This run uses the IHP SG13G2 PDK with a modified .lib file. The gates' delay, capacitance and power values were changed, so the results differ from those of the original IHP SG13G2. The other PDK files (.lef, .gds, wire RC) are unchanged.

===== config.mk =====
export PLATFORM = ihp-sg13g2
export DESIGN_NAME = serial_add_ctrl
export DESIGN_NICKNAME = d
export VERILOG_FILES = /design/src/rtl/serial_add_ctrl_pkg.sv /design/src/rtl/full_adder.sv /design/src/rtl/serial_add_ctrl.sv
export SDC_FILE = /design/constraint.sdc
export NUM_CORES = 1
export LEC_CHECK = 0
export BUFFER_PORTS_ARGS = -buffer_cell sg13g2_buf_2
export CORE_MARGIN = 20
export CORE_UTILIZATION = 47
export DETAILED_ROUTE_END_ITERATION = 6
export HOLD_SLACK_MARGIN = 0.06
export LIB_FILES = /design/modified/sg13g2_stdcell_typ_1p20V_25C.lib
export MAX_ROUTING_LAYER = Metal4
export PLACE_DENSITY = 0.75
export SLEW_MARGIN = 40
export SYNTH_ARGS = -nofsm -noshare
export SYNTH_HDL_FRONTEND = slang
export SYNTH_SLANG_ARGS = --single-unit

===== constraint.sdc =====
create_clock -name clk -period 0.9 [get_ports clk]
set_input_delay 0.09 -clock clk [delete_from_list [all_inputs] [get_ports clk]]
set_output_delay 0.09 -clock clk [all_outputs]
set_load 0.01 [all_outputs]

===== src/rtl/serial_add_ctrl_pkg.sv =====
// Shared sequencer state encoding, reused by sibling controllers.
package serial_add_ctrl_pkg;

    localparam logic [1:0] IDLE = 2'd0;
    localparam logic [1:0] RUN  = 2'd1;
    localparam logic [1:0] DONE = 2'd2;

endpackage


===== src/rtl/full_adder.sv =====
// Existing 1-bit full adder cell.
module full_adder (
    input  logic a,
    input  logic b,
    input  logic cin,
    output logic s,
    output logic cout
);

    assign s    = a ^ b ^ cin;
    assign cout = (a & b) | (cin & (a ^ b));

endmodule


===== src/rtl/serial_add_ctrl.sv =====
// Bit-serial adder sequencer: one shared full adder, one bit per clock, LSB first.
// state | meaning
// IDLE  | waiting for start; last result held on sum/cout
// RUN   | one operand bit pair added per edge, carry kept in a flop
// DONE  | result presented, done pulsed for this one cycle
module serial_add_ctrl
    import serial_add_ctrl_pkg::*;
#(
    parameter int WIDTH = 8
) (
    input  logic             clk,
    input  logic             rst_n,
    input  logic             start,
    input  logic [WIDTH-1:0] a,
    input  logic [WIDTH-1:0] b,
    input  logic             cin,
    output logic             busy,
    output logic             done,
    output logic [WIDTH-1:0] sum,
    output logic             cout
);

    localparam int CNT_W = (WIDTH > 1) ? $clog2(WIDTH) : 1;

    typedef enum logic [1:0] {
        ST_IDLE = IDLE,
        ST_RUN  = RUN,
        ST_DONE = DONE
    } state_t;

    state_t           state_q;
    state_t           state_d;
    logic [WIDTH-1:0] a_sh;
    logic [WIDTH-1:0] b_sh;
    logic [WIDTH-1:0] res_sh;
    logic [WIDTH-1:0] res_next;
    logic [CNT_W-1:0] cnt;
    logic             carry;
    logic             fa_s;
    logic             fa_cout;
    logic             last_bit;

    full_adder u_fa (
        .a    (a_sh[0]),
        .b    (b_sh[0]),
        .cin  (carry),
        .s    (fa_s),
        .cout (fa_cout)
    );

    // Shift the new bit in from the top; written this way so WIDTH=1 needs no special case.
    assign res_next = WIDTH'({fa_s, res_sh} >> 1);
    assign last_bit = (cnt == CNT_W'(WIDTH - 1));

    always_ff @(posedge clk or negedge rst_n) begin
        if (!rst_n) begin
            state_q <= ST_IDLE;
        end else begin
            state_q <= state_d;
        end
    end

    always_comb begin
        state_d = state_q;
        busy    = 1'b0;
        done    = 1'b0;
        unique case (state_q)
            ST_IDLE: begin
                if (start) state_d = ST_RUN;
            end
            ST_RUN: begin
                busy = 1'b1;
                if (last_bit) state_d = ST_DONE;
            end
            ST_DONE: begin
                busy    = 1'b1;
                done    = 1'b1;
                state_d = ST_IDLE;
            end
            default: state_d = ST_IDLE;
        endcase
    end

    always_ff @(posedge clk or negedge rst_n) begin
        if (!rst_n) begin
            a_sh   <= '0;
            b_sh   <= '0;
            res_sh <= '0;
            carry  <= 1'b0;
            cnt    <= '0;
            sum    <= '0;
            cout   <= 1'b0;
        end else if (state_q == ST_IDLE) begin
            if (start) begin
                a_sh   <= a;
                b_sh   <= b;
                carry  <= cin;
                cnt    <= '0;
                res_sh <= '0;
            end
        end else if (state_q == ST_RUN) begin
            a_sh   <= a_sh >> 1;
            b_sh   <= b_sh >> 1;
            res_sh <= res_next;
            carry  <= fa_cout;
            cnt    <= cnt + 1'b1;
            if (last_bit) begin
                sum  <= res_next;
                cout <= fa_cout;
            end
        end
    end

endmodule


===== ihp-sg13g2_excerpts/config.mk =====
# From ihp-sg13g2/config.mk (excerpt)
# The design's config.mk overrides what is set with ?=.
export DONT_USE_CELLS += \
sg13g2_lgcp_1 \
sg13g2_sighold \
sg13g2_slgcp_1 \
sg13g2_dfrbp_2
export MIN_ROUTING_LAYER    ?= Metal2
export MAX_ROUTING_LAYER    ?= Metal5

===== ihp-sg13g2_excerpts/tech.lef =====
# From ihp-sg13g2/lef/sg13g2_tech.lef (excerpt)
LAYER Metal2
  TYPE ROUTING ;
  DIRECTION VERTICAL ;
  PITCH 0.48 ;
  WIDTH 0.20 ;
END Metal2
LAYER Metal3
  TYPE ROUTING ;
  DIRECTION HORIZONTAL ;
  PITCH 0.42 ;
  WIDTH 0.20 ;
END Metal3
LAYER Metal4
  TYPE ROUTING ;
  DIRECTION VERTICAL ;
  PITCH 0.48 ;
  WIDTH 0.20 ;
END Metal4
LAYER Metal5
  TYPE ROUTING ;
  DIRECTION HORIZONTAL ;
  PITCH 0.42 ;
  WIDTH 0.20 ;
END Metal5
# From ihp-sg13g2/lef/sg13g2_stdcell.lef (excerpt)
SITE CoreSite
  CLASS CORE ;
  SIZE 0.48 BY 3.78 ;
END CoreSite

===== ihp-sg13g2_excerpts/setRC.tcl =====
# From ihp-sg13g2/setRC.tcl (excerpt)
# Resistance in kohm and capacitance in pF, per um of wire. Final timing uses extracted values instead.
set_layer_rc -layer Metal2 -resistance 2.53519E-03 -capacitance 1.69121E-04
set_layer_rc -layer Metal3 -resistance 1.54329E-03 -capacitance 1.82832E-04
set_layer_rc -layer Metal4 -resistance 6.31424E-04 -capacitance 1.66454E-04
set_layer_rc -layer Metal5 -resistance 6.84051E-04 -capacitance 8.57431E-05
set_wire_rc -signal -resistance 2.07259E-03 -capacitance 1.73072E-04
set_wire_rc -clock -resistance 2.48603E-03 -capacitance 1.44812E-04

===== ihp-sg13g2_excerpts/modified/cells.lib =====
/* modified .lib (not the original values) */
/* Excerpt of the modified library that the flow read. It holds, for a selection of cell families,
   the type with the most instances after synthesis of the first run. Some cells of the worst setup
   path after synthesis of the first run are included. Delay tables are given for some arcs of that
   path, cut to the rows and columns near its slews and loads. Where several tables fit an arc's
   edges, the slowest sets its delay; tables that set no delay on this path are left out. The other
   tables are samples, cut to their first index points. Everything else is left out. */
/* /design/modified/sg13g2_stdcell_typ_1p20V_25C.lib (modified) */
library (sg13g2_stdcell_typ_1p20V_25C) {
  delay_model : table_lookup;
  capacitive_load_unit (1,pf);
  leakage_power_unit : "1pW";
  time_unit : "1ns";
  voltage_unit : "1V";
  nom_voltage : 1.2;
  power_lut_template (POWER_7x7ds1) {
    variable_1 : input_transition_time;
    variable_2 : total_output_net_capacitance;
  }
  lu_table_template (TIMING_DELAY_7x7ds1) {
    variable_1 : input_net_transition;
    variable_2 : total_output_net_capacitance;
  }
  power_lut_template (passive_POWER_7x1ds1) {
    variable_1 : input_transition_time;
  }
  cell (sg13g2_a22oi_1) {
    area : 10.8486;
    cell_leakage_power : 126.367;
    pin (Y) {
      direction : "output";
      function : "!((A1*A2)+(B1*B2))";
      max_capacitance : 0.3;
      timing () {
        related_pin : "A1";
        timing_sense : negative_unate;
        timing_type : combinational;
        cell_rise (TIMING_DELAY_7x7ds1) {
          index_1 ("0.0186, 0.0966, 0.174");
          index_2 ("0.001, 0.0234, 0.039");
          values ( \
            "0.048127, 0.165139, 0.245409", \
            "0.0730049, 0.194782, 0.275384", \
            "0.0877989, 0.219455, 0.300778" \
          );
        }
      }
    }
    pin (A1) {
      direction : "input";
      capacitance : 0.00310361;
      rise_capacitance : 0.00308057;
      fall_capacitance : 0.00312665;
    }
    pin (A2) {
      direction : "input";
      capacitance : 0.00309569;
      rise_capacitance : 0.00314706;
      fall_capacitance : 0.00304433;
    }
    pin (B1) {
      direction : "input";
      capacitance : 0.00303787;
      rise_capacitance : 0.00317505;
      fall_capacitance : 0.0029007;
    }
    pin (B2) {
      direction : "input";
      capacitance : 0.00301539;
      rise_capacitance : 0.00307879;
      fall_capacitance : 0.002952;
    }
  }
  cell (sg13g2_and2_1) {
    area : 9.072;
    cell_leakage_power : 107.336;
    pin (X) {
      direction : "output";
      function : "(A*B)";
      max_capacitance : 0.3;
      timing () {
        related_pin : "A";
        timing_sense : positive_unate;
        timing_type : combinational;
        cell_rise (TIMING_DELAY_7x7ds1) {
          index_1 ("0.0186, 0.0966");
          index_2 ("0.001, 0.0234, 0.039");
          values ( \
            "0.0583418, 0.118872, 0.157331", \
            "0.0866687, 0.148056, 0.186447" \
          );
        }
      }
    }
    pin (A) {
      direction : "input";
      capacitance : 0.00274596;
      rise_capacitance : 0.00274792;
      fall_capacitance : 0.002744;
    }
    pin (B) {
      direction : "input";
      capacitance : 0.00273901;
      rise_capacitance : 0.00279666;
      fall_capacitance : 0.00268136;
    }
  }
  cell (sg13g2_buf_1) {
    area : 7.2576;
    cell_leakage_power : 102.595;
    pin (X) {
      direction : "output";
      function : "A";
      max_capacitance : 0.3;
    }
    pin (A) {
      direction : "input";
      capacitance : 0.00251236;
      rise_capacitance : 0.00254493;
      fall_capacitance : 0.0024798;
    }
  }
  cell (sg13g2_buf_8) {
    area : 23.5872;
    pin (X) {
      direction : "output";
      function : "A";
      max_capacitance : 2.4;
      timing () {
        related_pin : "A";
        timing_sense : positive_unate;
        timing_type : combinational;
        cell_rise (TIMING_DELAY_7x7ds1) {
          index_1 ("0.0186, 0.0966");
          index_2 ("0.001, 0.1872, 0.312");
          values ( \
            "0.0720728, 0.166037, 0.222626", \
            "0.120845, 0.216327, 0.272723" \
          );
        }
      }
    }
    pin (A) {
      direction : "input";
      capacitance : 0.00950802;
      rise_capacitance : 0.00966682;
      fall_capacitance : 0.00934922;
    }
  }
  cell (sg13g2_dfrbpq_1) {
    area : 48.9888;
    cell_leakage_power : 331.835;
    pin (Q) {
      direction : "output";
      function : "IQ";
      max_capacitance : 0.3;
      timing () {
        related_pin : "CLK";
        timing_sense : non_unate;
        timing_type : rising_edge;
        cell_rise (TIMING_DELAY_7x7ds1) {
          index_1 ("0.0186, 0.0966, 0.174");
          index_2 ("0.001, 0.0234");
          values ( \
            "0.128176, 0.181676", \
            "0.158984, 0.212956", \
            "0.180033, 0.233905" \
          );
        }
      }
    }
    pin (CLK) {
      direction : "input";
      capacitance : 0.00321283;
      rise_capacitance : 0.00344445;
      fall_capacitance : 0.00294261;
      internal_power () {
        rise_power (passive_POWER_7x1ds1) {
          index_1 ("0.0186, 0.0966");
          values ( \
            "0.0141399, 0.0136454" \
          );
        }
      }
    }
    pin (D) {
      direction : "input";
      capacitance : 0.00164676;
      rise_capacitance : 0.00163505;
      fall_capacitance : 0.00165848;
    }
    pin (RESET_B) {
      direction : "input";
      capacitance : 0.00590053;
      rise_capacitance : 0.00591204;
      fall_capacitance : 0.00589092;
    }
    ff (IQ,IQN) {
      clear : "RESET_B'";
      clocked_on : "CLK";
      next_state : "D";
    }
  }
  cell (sg13g2_inv_1) {
    area : 5.4432;
    cell_leakage_power : 63.0032;
    pin (Y) {
      direction : "output";
      function : "!(A)";
      max_capacitance : 0.3;
    }
    pin (A) {
      direction : "input";
      capacitance : 0.00226529;
      rise_capacitance : 0.00230617;
      fall_capacitance : 0.00222441;
    }
  }
  cell (sg13g2_inv_4) {
    area : 10.8864;
    pin (Y) {
      direction : "output";
      function : "!(A)";
      max_capacitance : 1.2;
      timing () {
        related_pin : "A";
        timing_sense : negative_unate;
        timing_type : combinational;
        cell_rise (TIMING_DELAY_7x7ds1) {
          index_1 ("0.0966, 0.174");
          index_2 ("0.001, 0.0936, 0.156");
          values ( \
            "0.0260954, 0.106532, 0.144404", \
            "0.0318956, 0.134686, 0.17711" \
          );
        }
      }
    }
    pin (A) {
      direction : "input";
      capacitance : 0.00886467;
      rise_capacitance : 0.00902362;
      fall_capacitance : 0.00870564;
    }
  }
  cell (sg13g2_mux2_1) {
    area : 18.144;
    cell_leakage_power : 214.315;
    pin (X) {
      direction : "output";
      function : "(!S*A0)+(S*A1)";
      max_capacitance : 0.3;
      timing () {
        related_pin : "S";
        timing_sense : negative_unate;
        timing_type : combinational;
        when : "(A0 * !A1)";
        cell_fall (TIMING_DELAY_7x7ds1) {
          index_1 ("0.0186, 0.0966, 0.174");
          index_2 ("0.001, 0.0234");
          values ( \
            "0.152468, 0.225152", \
            "0.189191, 0.261797", \
            "0.212593, 0.285068" \
          );
        }
      }
      internal_power () {
        related_pin : "S";
        rise_power (POWER_7x7ds1) {
          index_1 ("0.0186, 0.0966, 0.174");
          index_2 ("0.001, 0.0234");
          values ( \
            "0.0151582, 0.0157938", \
            "0.0150057, 0.015609", \
            "0.0149536, 0.0154387" \
          );
        }
      }
    }
    pin (A0) {
      direction : "input";
      capacitance : 0.00308641;
      rise_capacitance : 0.00313354;
      fall_capacitance : 0.00303927;
    }
    pin (A1) {
      direction : "input";
      capacitance : 0.00320192;
      rise_capacitance : 0.00324886;
      fall_capacitance : 0.00315498;
    }
    pin (S) {
      direction : "input";
      capacitance : 0.00560584;
      rise_capacitance : 0.00565721;
      fall_capacitance : 0.00555447;
    }
  }
  cell (sg13g2_nand2_2) {
    area : 10.8864;
    pin (Y) {
      direction : "output";
      function : "!(A*B)";
      max_capacitance : 0.6;
      timing () {
        related_pin : "A";
        timing_sense : negative_unate;
        timing_type : combinational;
        cell_fall (TIMING_DELAY_7x7ds1) {
          index_1 ("0.0966, 0.174");
          index_2 ("0.001, 0.0468");
          values ( \
            "0.0350382, 0.122317", \
            "0.0435308, 0.148207" \
          );
        }
      }
    }
    pin (A) {
      direction : "input";
      capacitance : 0.00559162;
      rise_capacitance : 0.00568422;
      fall_capacitance : 0.00549903;
    }
    pin (B) {
      direction : "input";
      capacitance : 0.00571313;
      rise_capacitance : 0.00595231;
      fall_capacitance : 0.00547395;
    }
  }
  cell (sg13g2_nand3_1) {
    area : 9.072;
    cell_leakage_power : 117.699;
    pin (Y) {
      direction : "output";
      function : "!(A*B*C)";
      max_capacitance : 0.3;
    }
    pin (A) {
      direction : "input";
      capacitance : 0.00287977;
      rise_capacitance : 0.00291574;
      fall_capacitance : 0.0028438;
    }
    pin (B) {
      direction : "input";
      capacitance : 0.00300949;
      rise_capacitance : 0.00311491;
      fall_capacitance : 0.00290407;
    }
    pin (C) {
      direction : "input";
      capacitance : 0.00297917;
      rise_capacitance : 0.00310025;
      fall_capacitance : 0.00285809;
    }
  }
  cell (sg13g2_nor2b_1) {
    area : 9.072;
    cell_leakage_power : 160.217;
    pin (Y) {
      direction : "output";
      function : "!(A+!B_N)";
      max_capacitance : 0.3;
    }
    pin (A) {
      direction : "input";
      capacitance : 0.00225108;
      rise_capacitance : 0.00230798;
      fall_capacitance : 0.00219418;
    }
    pin (B_N) {
      direction : "input";
      capacitance : 0.00174477;
      rise_capacitance : 0.00176802;
      fall_capacitance : 0.00172152;
    }
  }
  cell (sg13g2_nor2b_2) {
    area : 12.7008;
    pin (Y) {
      direction : "output";
      function : "!(A+!B_N)";
      max_capacitance : 0.6;
      timing () {
        related_pin : "B_N";
        timing_sense : positive_unate;
        timing_type : combinational;
        cell_rise (TIMING_DELAY_7x7ds1) {
          index_1 ("0.0186, 0.0966");
          index_2 ("0.001, 0.0468, 0.078");
          values ( \
            "0.0762006, 0.207563, 0.294667", \
            "0.113086, 0.244563, 0.331944" \
          );
        }
      }
    }
    pin (A) {
      direction : "input";
      capacitance : 0.00436717;
      rise_capacitance : 0.00448754;
      fall_capacitance : 0.0042468;
    }
    pin (B_N) {
      direction : "input";
      capacitance : 0.00206396;
      rise_capacitance : 0.00209827;
      fall_capacitance : 0.00202966;
    }
  }
  cell (sg13g2_o21ai_1) {
    area : 9.072;
    cell_leakage_power : 98.7792;
    pin (Y) {
      direction : "output";
      function : "!((A1+A2)*B1)";
      max_capacitance : 0.3;
      timing () {
        related_pin : "A1";
        timing_sense : negative_unate;
        timing_type : combinational;
        cell_rise (TIMING_DELAY_7x7ds1) {
          index_1 ("0.0186, 0.0966");
          index_2 ("0.001, 0.0234, 0.039");
          values ( \
            "0.0501311, 0.16772, 0.248238", \
            "0.0715112, 0.192024, 0.272754" \
          );
        }
      }
      internal_power () {
        related_pin : "B1";
        rise_power (POWER_7x7ds1) {
          index_1 ("0.0186, 0.0966");
          index_2 ("0.001, 0.0234");
          values ( \
            "0.00302075, 0.00393678", \
            "0.00274719, 0.00351578" \
          );
        }
      }
    }
    pin (A1) {
      direction : "input";
      capacitance : 0.00259609;
      rise_capacitance : 0.00266742;
      fall_capacitance : 0.00252477;
    }
    pin (A2) {
      direction : "input";
      capacitance : 0.00257226;
      rise_capacitance : 0.00271621;
      fall_capacitance : 0.00242832;
    }
    pin (B1) {
      direction : "input";
      capacitance : 0.00247142;
      rise_capacitance : 0.00254071;
      fall_capacitance : 0.00240212;
    }
  }
  cell (sg13g2_or2_1) {
    area : 9.072;
    cell_leakage_power : 120.64;
    pin (X) {
      direction : "output";
      function : "(A+B)";
      max_capacitance : 0.3;
      timing () {
        related_pin : "A";
        timing_sense : positive_unate;
        timing_type : combinational;
        cell_rise (TIMING_DELAY_7x7ds1) {
          index_1 ("0.0186, 0.0966, 0.174");
          index_2 ("0.001, 0.0234, 0.039");
          values ( \
            "0.069331, 0.150479, 0.203902", \
            "0.115042, 0.196834, 0.250322", \
            "0.144521, 0.227383, 0.28082" \
          );
        }
      }
    }
    pin (A) {
      direction : "input";
      capacitance : 0.00187625;
      rise_capacitance : 0.00186907;
      fall_capacitance : 0.00188342;
    }
    pin (B) {
      direction : "input";
      capacitance : 0.00174581;
      rise_capacitance : 0.00178521;
      fall_capacitance : 0.00170641;
    }
  }
  cell (sg13g2_xnor2_1) {
    area : 14.5152;
    cell_leakage_power : 186.976;
    pin (Y) {
      direction : "output";
      function : "!(A^B)";
      max_capacitance : 0.3;
      timing () {
        related_pin : "A";
        timing_sense : non_unate;
        timing_type : combinational;
        cell_rise (TIMING_DELAY_7x7ds1) {
          index_1 ("0.0186, 0.0966, 0.174");
          index_2 ("0.001, 0.0234, 0.039");
          values ( \
            "0.0609236, 0.208785, 0.309509", \
            "0.0917703, 0.244813, 0.345944", \
            "0.110933, 0.275931, 0.377936" \
          );
        }
      }
    }
    pin (A) {
      direction : "input";
      capacitance : 0.00483474;
      rise_capacitance : 0.00486328;
      fall_capacitance : 0.0048062;
    }
    pin (B) {
      direction : "input";
      capacitance : 0.00437595;
      rise_capacitance : 0.00439426;
      fall_capacitance : 0.00435763;
    }
  }
}

The following results are with the modified .lib, not the original.
# Use of the excerpt's cells after synthesis of the first run
# synth_cell_usage
cell	n	area_um2
dfrbpq_1	38	1861.6
o21ai_1	36	326.6
a22oi_1	17	184.4
mux2_1	11	199.6
inv_1	7	38.1
and2_1	6	54.4
buf_1	5	36.3
nand3_1	3	27.2
nor2b_1	3	27.2
or2_1	3	27.2
buf_8	1	23.6
xnor2_1	1	14.5
nor2b_2	1	12.7
inv_4	1	10.9
nand2_2	1	10.9
other types (10)	23	244.9
total	157	3100.2

# Worst setup path after synthesis of the first run, arc by arc
# OpenSTA, ideal clock, no wires.
# synth_path_start
path_kind	register -> register
launch_clk_at_ns	0.0000
# synth_path_arcs
cell	arc	edge_in_out	in_slew_ns	fanout	load_pF	cell_delay_ns
dfrbpq_1	CLK to Q	rise to rise	0.0000	2	0.0141	0.1520
buf_8	A to X	rise to rise	0.0553	10	0.0273	0.1084
nor2b_2	B_N to Y	rise to rise	0.0370	6	0.0212	0.1427
nand2_2	A to Y	rise to fall	0.1060	8	0.0446	0.1211
inv_4	A to Y	fall to rise	0.1064	3	0.0130	0.0376
mux2_1	S to X	rise to fall	0.0302	1	0.0017	0.1601
# synth_capture
arrival_time_ns	0.7219
t_required_ns	0.7990
slack_ns	0.0772

The following results are with the modified .lib, not the original.
==> results of run 1 <==
==> worst min path at each step <==
stage	start	endpoint	slack, ns	depth (start not counted)
6_report	start	a_sh[1]	0.07	4
5_1_grt	start	cnt[1]	0.06	4
4_1_cts	start	a_sh[1]	0.06	4
3_5_place_dp	a_sh[5]	a_sh[5]	0.22	2
2_1_floorplan	b[7]	b_sh[7]	0.16	2
3_3_place_gp	b_sh[4]	b_sh[4]	0.22	2
==> cell families after synthesis <==
family | count (synthesis)
AOI/OAI and AO/OA | 62
DFF | 38
and+or+nand+nor | 26
buffers and inverters | 18
muxes | 11
xor gates and xnor gates | 2
==> power breakdown <==
part / internal (mW) / switching [mW] / total [mW]
Sequential: 4.11 / 0.284 / 4.40
Clock: 0.818 / 0.397 / 1.22
Combinational: 1.24 / 0.671 / 1.91
==> layer usage <==
metal,vias up,global-route usage (%)
Metal5,-,-
Metal2,637,15.76
Metal4,0,0.2962
Metal1,740,-
Metal3,31,8.500
==> cell usage in the layout, fill, tap and decap left out <==
cell | synthesis | layout
buf_4 | 1 | 9
o21ai_1 | 36 | 36
dfrbpq_1 | 38 | 36
inv_1 | 7 | 7
inv_4 | 1 | 1
nor2_1 | 2 | 2
and2_1 | 6 | 6
nand2_2 | 1 | 1
or2_1 | 3 | 3
a21o_1 | 7 | 7
buf_1 | 5 | 19
mux2_1 | 11 | 11
nand2_1 | 3 | 3
buf_2 | 3 | 38
nand2b_1 | 1 | 1
nor2b_2 | 1 | 2
nand3_1 | 3 | 3
dlygate4sd3_1 | 0 | 18
nor2_2 | 1 | 1
xnor2_1 | 1 | 1
a21oi_1 | 2 | 2
dfrbpq_2 | 0 | 2
and3_1 | 2 | 2
nor2b_1 | 3 | 2
xor2_1 | 1 | 1
a22oi_1 | 17 | 17
==> stage by stage <==
step / power (mW) / instance area (µm²)
final: 7.521 / 3914
after detailed placement: 6.193 / 3429
after floorplan: 5.641 / 3101
after global placement: 6.124 / 3429
after CTS: 7.522 / 3901
after global routing: 7.815 / 3914
==> flip-flops by register name, summed over array words and instances (netlist names) <==
signal	flops
a_sh	8
b_sh	8
sum	8
res_sh	7
cnt	3
state_q	2
carry	1
cout	1
==> repair_timing <==
item                                   4_1_cts  5_1_grt
setup endpoints to repair                    1       14
hold buffers                                18        0
setup buffers                                3        1
endpoints found under the hold margin       17        0
resized for setup                            3        3
pin swaps                                    1        0
==> final cells by class <==
type                            count  area, µm²  area share [%]
Multi-Input combinational cell    101       1092           27.91
Timing Repair Buffer               73      758.4           19.38
Sequential cell                    38       1865           47.66
Clock buffer                       11      148.8           3.802
Inverter                            8      48.99           1.252
==> critical path, cell delays in order (launching register included) <==
cell,delay [ns]
dfrbpq_2,0.17
nor2b_2,0.08
or2_1,0.14
buf_2,0.11
==> metrics.txt, run 1 <==
Die Width=about 120 µm; Mapped Nets=177; worst setup path class=flip-flop to output pin; sequential area share after synthesis=60.05%; first-pass iteration count of the detailed router=4; Tap Cells=0; diode count=0; post-place setup slack=0.05790 ns; WP data arrival=0.81 ns; reg2reg start=state_q[0]; worst hold margin=0.07421 ns; post-synthesis simple-gate area fraction=7.784%; first-pass GRT wire length=9396 µm; Cells after Synth=~160; maximum VDD drop=9891 µV; crit path capture=busy; CTS buffer count=9; Worst Skew=around 0.0038 ns; slew margin rel.=88.12%; DRT iter0 DRCs=85; largest net degree at the start of global routing=9; worst endpoint required time=roughly 0.81 ns; drc violations=0; fin crit share=100.3%; post-route setup slack=-0.002572 ns; total grt overflow=0; Synth top area share=60.05%; Final setup viols=1; drt via density=6.095; largest family of logic cells by synthesized area=compound AO/OA/AOI/OAI gates; Clk pin slew, worst setup/hold paths=roughly 0.060 ns; final cell count without fillers=231; TritonCTS Sinks=38; final hold viol count=0; Worst Setup End Kind=output pin; setup_tns=-0.002572 ns; Inst Count DP=198; vias in the first global route=between 1500 and 2000; CTS H-tree depth=3; WL/cell=24.74 µm; fmax=around 1100 MHz; RD Place Congestion=0.6208; xor/xnor share of the synthesized area=0.9364%; CTS tree=done; syn avg cell area=19.75 µm²; Antenna Nets Post-Route=0; Fillers=305; Area contributors post-synth=dfrbpq_1 60%, o21ai_1 11%, mux2_1 6.4%; startpoint types=flip-flop; most frequent cell after synthesis=dfrbpq_1; reg2reg end=sum[0]; fraction of layout cells with a size suffix above 1=23.38%; RSZ-0062 raised after global routing=true; Metal3 wire length=2368 µm; register-to-register path setup slack=0.04 ns; ys flop type=dfrbpq_1; root buffer cell=buf_4; I/O pin total=31; Metal4 routed WL=roughly 180 µm; cell taking the most area after synthesis=dfrbpq_1; max-fanout violation count=0; worst min path class=input pin to flip-flop; drt total wl=5714 µm; power per cell area=1922 mW/mm²; FP Rows=20; Leakage=126.5 nW; nets@finish=251; Die Y=121.2 µm; Area growth syn-to-layout=26.21%; area of the core=0.006096 mm²; Final min period=0.9026 ns; Post-Syn Area=0.003101 mm²; MaxCap Viol Count=0; die area=0.01470 mm²; Yosys warnings=1; Clk Latency, worst-skew pair=about 0.31 ns; Compound-Gate Fraction of Synth Area=about a fifth; Commonest cells post-synth=38 x dfrbpq_1, 36 x o21ai_1, 17 x a22oi_1, 11 x mux2_1; Initial Util=50.86%; Port Buf Inserts=30; Max Fanout on Critical Path=5; Slew @ Worst Pin=0.2979 ns; Yosys cell types=25; GRT Util Overall=between 8 and 9%; final core utilization=64.20%; dpl hpwl=4147 µm; Clock Path Buffers=2; mux cell area share after synthesis=6.438%; Yosys reg bits=38; failing checks=negative setup slack; Max Used Layer=Metal4; status=complete, but fails checks; depth of the worst register-to-register path=5; via count=1408; length of routed wiring on Metal2=3164 µm; fin. max-slew vios=0; Critical Path Source=state_q[0]; initial antenna violation count=0
(Power assumes the default switching activity.)
==> inputs of run 2 (changes only) <==
Settings changed: BUFFER_PORTS_ARGS -buffer_cell sg13g2_buf_2 to -buffer_cell sg13g2_buf_4.
The following results are with the modified .lib, not the original.
==> metrics.txt, run 2 (synthesis gave the netlist of run 1 again) <==
largest net degree at the start of global routing=9 (unchanged); fin crit share=104.4% (was 100.3%); Slew @ Worst Pin=0.1977 ns (was 0.2979 ns); most common cell after layout, fill and taps aside=buf_4 (was buf_2); CTS tree=done (unchanged); Hold Crit Depth=2 (was 4); worst endpoint required time=0.81 ns (about the same); hold path start=b_sh[4] (was start); Fillers=287 (was 305); diode count=0 (unchanged); Tap Cells=0 (unchanged); drt via density=6.297 (was 6.095); post-place setup slack=0.05467 ns (was 0.05790 ns); initial antenna violation count=0 (unchanged); final hold viol count=0 (unchanged); worst setup path class=flip-flop to output pin (unchanged); Clock Path Buffers=2 (unchanged); power per cell area=1899 mW/mm² (was 1922 mW/mm²); biggest regs=a_sh (8), b_sh (8), sum (8) (unchanged); final core utilization=68.39% (was 64.20%); nets@finish=256 (was 251); Worst Skew=0.006066 ns (was 0.003778 ns); CTS H-tree depth=3 (unchanged); setup_tns=-0.2634 ns (was -0.002572 ns); worst min path class=flip-flop to flip-flop (was input pin to flip-flop); vias in the first global route=1484 (was 1525); Port Buf Inserts=30 (unchanged); CTS buffer count=9 (unchanged); post-route setup slack=-0.04000 ns (was -0.002572 ns); root buffer cell=buf_4 (unchanged); startpoint types=flip-flop (unchanged); RSZ-0062 raised after global routing=true (unchanged); multi-input combinational cell area=0.001098 mm² (was 0.001092 mm²); maximum VDD drop=28160 µV (was 9891 µV); Worst Setup End Kind=output pin (unchanged); Final min period=0.9400 ns (was 0.9026 ns); Die Y=121.2 µm (unchanged); area of the core=0.006096 mm² (unchanged); GRT Util Overall=8.385% (was 8.216%); Area growth syn-to-layout=34.46% (was 26.21%); max-fanout violation count=0 (unchanged); fmax=1064 MHz (was 1108 MHz); first-pass iteration count of the detailed router=4 (unchanged); fin. max-slew vios=0 (unchanged); Leakage=121.9 nW (was 126.5 nW); most frequent cells in the layout=39 x buf_4, 36 x o21ai_1, 36 x dfrbpq_1 (was 38 x buf_2, 36 x o21ai_1, 36 x dfrbpq_1); failing checks=negative setup slack (unchanged); Die Width=121.2 µm (unchanged); drc violations=0 (unchanged); first-pass GRT wire length=9396 µm (unchanged); RD Place Congestion=0.6235 (was 0.6208); FP Rows=20 (unchanged); worst hold margin=0.2340 ns (was 0.07421 ns); DRT iter0 DRCs=76 (was 85); depth of the worst register-to-register path=5 (unchanged); WP data arrival=0.85 ns (was 0.81 ns); reg2reg start=state_q[1] (was state_q[0]); Initial Util=50.86% (unchanged); I/O pin total=31 (unchanged); Max Fanout on Critical Path=4 (was 5); Antenna Nets Post-Route=0 (unchanged); dpl hpwl=4267 µm (was 4147 µm); total grt overflow=0 (unchanged); Clk pin slew, worst setup/hold paths=0.06 ns (about the same); fraction of layout cells with a size suffix above 1=24.58% (was 23.38%); Final setup viols=15 (was 1); slew margin rel.=92.12% (was 88.12%); drt total wl=6171 µm (was 5714 µm); status=complete, but fails checks (unchanged); die area=0.01470 mm² (unchanged); Clk Latency, worst-skew pair=0.31 ns (about the same); TritonCTS Sinks=38 (unchanged); Critical Path Source=state_q[1] (was state_q[0]); storage element area=0.001865 mm² (unchanged); MaxCap Viol Count=0 (unchanged); via count=1486 (was 1408); WL/cell=26.15 µm (was 24.74 µm); Final Total Pwr=7.919 mW (was 7.521 mW)
run 2: changes by cell type in the layout (fill, tap and decap cells not counted), sizes merged:
cell / change
buf: +3
dlygate4sd3: +2
run 2: path summary, 6_finish.rpt:
path	endpoint	slack [ns]
max	busy	-0.04
min	b_sh[4]	0.23
max reg2reg	b_sh[0]	0.01
min reg2reg	b_sh[4]	0.23
max in group asynchronous	sum[6]	0.13
min in group asynchronous	res_sh[2]	0.49
run 2: per-layer routing:
metal	GRT usage, %	wire length, µm
Metal4	0.5265	294
Metal5	-	0
Metal3	8.574	2539
Metal2	15.99	3338
run 2: per-stage QoR:
stage | area (µm²) | cells
3_3_place_gp | 3618 | 199
2_1_floorplan | 3101 | 157
4_1_cts | 4106 | 232
5_1_grt | 4169 | 236
3_5_place_dp | 3618 | 199
6_report | 4169 | 236
run 2: critical path, stage by stage, from the launching register on:
cell and delay (ns):
dfrbpq_2 0.18, nor2b_2 0.09, or2_1 0.16, buf_8 0.12
run 2: layout make-up:
class,instances,area share [%]
Clock buffer,11,3.568
Inverter,8,1.175
Multi-Input combinational cell,101,26.33
Sequential cell,38,44.73
Timing Repair Buffer,78,24.20
run 2: repair_timing:
item / in CTS / in global routing
pin swaps: 1 / 1
hold endpoints to repair: 21 / 2
cloned: 0 / 0
hold buffers: 19 / 1
setup buffers: 3 / 3
resized for setup: 3 / 7
endpoints found under the setup margin: 2 / 21
run 2: where the power goes:
group,total (mW),switching [mW],internal [mW]
combinational,2.28,0.730,1.55
clock,1.22,0.405,0.818
sequential,4.41,0.300,4.11
total,7.92,1.43,6.48
==> inputs of run 3 (changes only) <==
Settings changed: CORE_UTILIZATION 47 to 50, PLACE_DENSITY 0.75 to 0.79.
The following results are with the modified .lib, not the original.
==> metrics.txt, run 3 (synthesis gave the netlist of run 1 again) <==
area of the core=0.005915 mm² (was 0.006096 mm²); nets@finish=251 (was 256); Area growth syn-to-layout=32.53% (was 34.46%); post-route setup slack=-0.02374 ns (was -0.04000 ns); worst hold margin=0.08903 ns (was 0.2340 ns); vias in the first global route=1481 (was 1484); Clk Latency, worst-skew pair=0.30 ns (was 0.31 ns); Clk pin slew, worst setup/hold paths=0.06 ns (about the same); FP Rows=20 (unchanged); worst min path class=input pin to flip-flop (was flip-flop to flip-flop); Worst Setup End Kind=output pin (unchanged); largest net degree at the start of global routing=9 (unchanged); busiest grt layer=Metal2 (unchanged); multi-input combinational cell area=0.001094 mm² (was 0.001098 mm²); most common cell after layout, fill and taps aside=buf_4 (unchanged); fmax=1083 MHz (was 1064 MHz); max-fanout violation count=0 (unchanged); TritonCTS Sinks=38 (unchanged); CTS buffer count=9 (unchanged); die area=0.01410 mm² (was 0.01470 mm²); hold path start=start (was b_sh[4]); Final min period=0.9237 ns (was 0.9400 ns); GRT Util Overall=8.507% (was 8.385%); Max Fanout on Critical Path=3 (was 4); Antenna Nets Post-Route=0 (unchanged); MaxCap Viol Count=0 (unchanged); Tap Cells=0 (unchanged); most frequent cells in the layout=38 x buf_4, 36 x o21ai_1, 36 x dfrbpq_1 (was 39 x buf_4, 36 x o21ai_1, 36 x dfrbpq_1); WL/cell=25.50 µm (was 26.15 µm); final core utilization=69.48% (was 68.39%); drt total wl=5891 µm (was 6171 µm); Final Total Pwr=7.773 mW (was 7.919 mW); net switching power=1.378 mW (was 1.434 mW); initial antenna violation count=0 (unchanged); post-place setup slack=0.03889 ns (was 0.05467 ns); startpoint types=flip-flop (unchanged); storage element area=0.001865 mm² (unchanged); WP data arrival=0.83 ns (was 0.85 ns); first-pass iteration count of the detailed router=4 (unchanged); via count=1427 (was 1486); Clock Path Buffers=2 (unchanged); Int Pwr=6.395 mW (was 6.485 mW); Die Width=118.8 µm (was 121.2 µm); maximum VDD drop=10970 µV (was 28160 µV); CTS H-tree depth=3 (unchanged); switch share=17.72% (was 18.11%); fin crit share=102.6% (was 104.4%); worst setup path class=flip-flop to output pin (unchanged); Final setup viols=2 (was 15); Leakage=119.2 nW (was 121.9 nW); failing checks=negative setup slack (unchanged); Metal4 Resource Use GR=0.1363% (was 0.5265%); Fillers=248 (was 287); post-route cell area=0.004110 mm² (was 0.004169 mm²); Clock Power Share=15.5% (was 15.4%); Worst Skew=0.003571 ns (was 0.006066 ns); I/O pin total=31 (unchanged); combinational share of power=27.8% (was 28.8%); DRT iter0 DRCs=94 (was 76); root buffer cell=buf_4 (unchanged); slew margin rel.=90.91% (was 92.12%); Metal3 Resource Use GR=9.026% (was 8.574%); biggest regs=a_sh (8), b_sh (8), sum (8) (unchanged); Die Y=118.8 µm (was 121.2 µm); Critical Path Source=state_q[0] (was state_q[1]); RSZ-0062 raised after global routing=true (unchanged); drc violations=0 (unchanged); total grt overflow=0 (unchanged); placed cell areas=0.003589 mm² (was 0.003618 mm²); final hold viol count=0 (unchanged); fin. max-slew vios=0 (unchanged); Port Buf Inserts=30 (unchanged); reg2reg start=state_q[0] (was state_q[1]); worst endpoint required time=0.81 ns (about the same); Slew @ Worst Pin=0.2279 ns (was 0.1977 ns); fraction of layout cells with a size suffix above 1=26.84% (was 24.58%); dpl hpwl=4422 µm (was 4267 µm); RD Place Congestion=0.6443 (was 0.6235); Seq pwr share=56.8% (was 55.7%); drt via density=6.177 (was 6.297); Initial Util=52.42% (was 50.86%); first-pass GRT wire length=9324 µm (was 9396 µm); Metal2 GRT Util=16.18% (was 15.99%); power per cell area=1891 mW/mm² (was 1899 mW/mm²); CTS tree=done (unchanged); status=complete, but fails checks (unchanged); diode count=0 (unchanged)
run 3: cell count changes in the layout (fill, tap and decap cells not counted), sizes merged:
cell and delta:
dlygate4sd3 -1, buf -4
run 3: power by group through the flow:
stage	sequential [mW]	clock (mW)	combinational, mW
2_1_floorplan	4.38	0	1.26
3_3_place_gp	4.43	0	1.88
3_5_place_dp	4.46	0	1.95
4_1_cts	4.42	1.23	2.12
5_1_grt	4.46	1.29	2.31
6_report	4.41	1.20	2.16
run 3: through the flow:
stage / TNS (ns) / std cells
floorplan: 0 / 157
global placement: 0 / 197
detailed placement: 0 / 197
CTS: -0.06049 / 230
global route: -0.5474 / 231
finish: -0.03244 / 231
run 3: cell type report:
class / count / area share [%]
sequential: 38 / 45.39
multi-input combinational: 101 / 26.62
timing repair buffer: 73 / 23.18
clock buffer: 11 / 3.620
inverter: 8 / 1.192
run 3: metal layers:
layer	routed length [µm]	part of all wire, %	up-vias
Metal1	-	-	738
Metal2	3102	53	649
Metal3	2572	44	40
Metal4	216	3.7	0
Metal5	0	0	-
run 3: path summary, 6_finish.rpt:
check	end	slack (ns)	cells past startpoint
min in group asynchronous	a_sh[3]	0.51	2
worst max-delay path	busy	-0.02	4
worst min register to register	b_sh[3]	0.23	2
worst max register to register	cnt[0]	0	4
max in group asynchronous	sum[4]	0.11	3
worst min-delay path	b_sh[7]	0.09	4
run 3: critical path, cell delays in order, from the launching register on:
cell and delay (ns):
dfrbpq_2 0.16, buf_2 0.09, nor2b_2 0.06, or2_1 0.10, buf_4 0.12
run 3: what timing repair did:
| item | 4_1_cts | 5_1_grt |
|---|---|---|
| setup endpoints to repair | 2 | 23 |
| endpoints found under the hold margin | 20 | 0 |
| pin swaps | 1 | 0 |
| resized for setup | 5 | 6 |
| hold buffers | 19 | 0 |
| setup buffers | 3 | 1 |
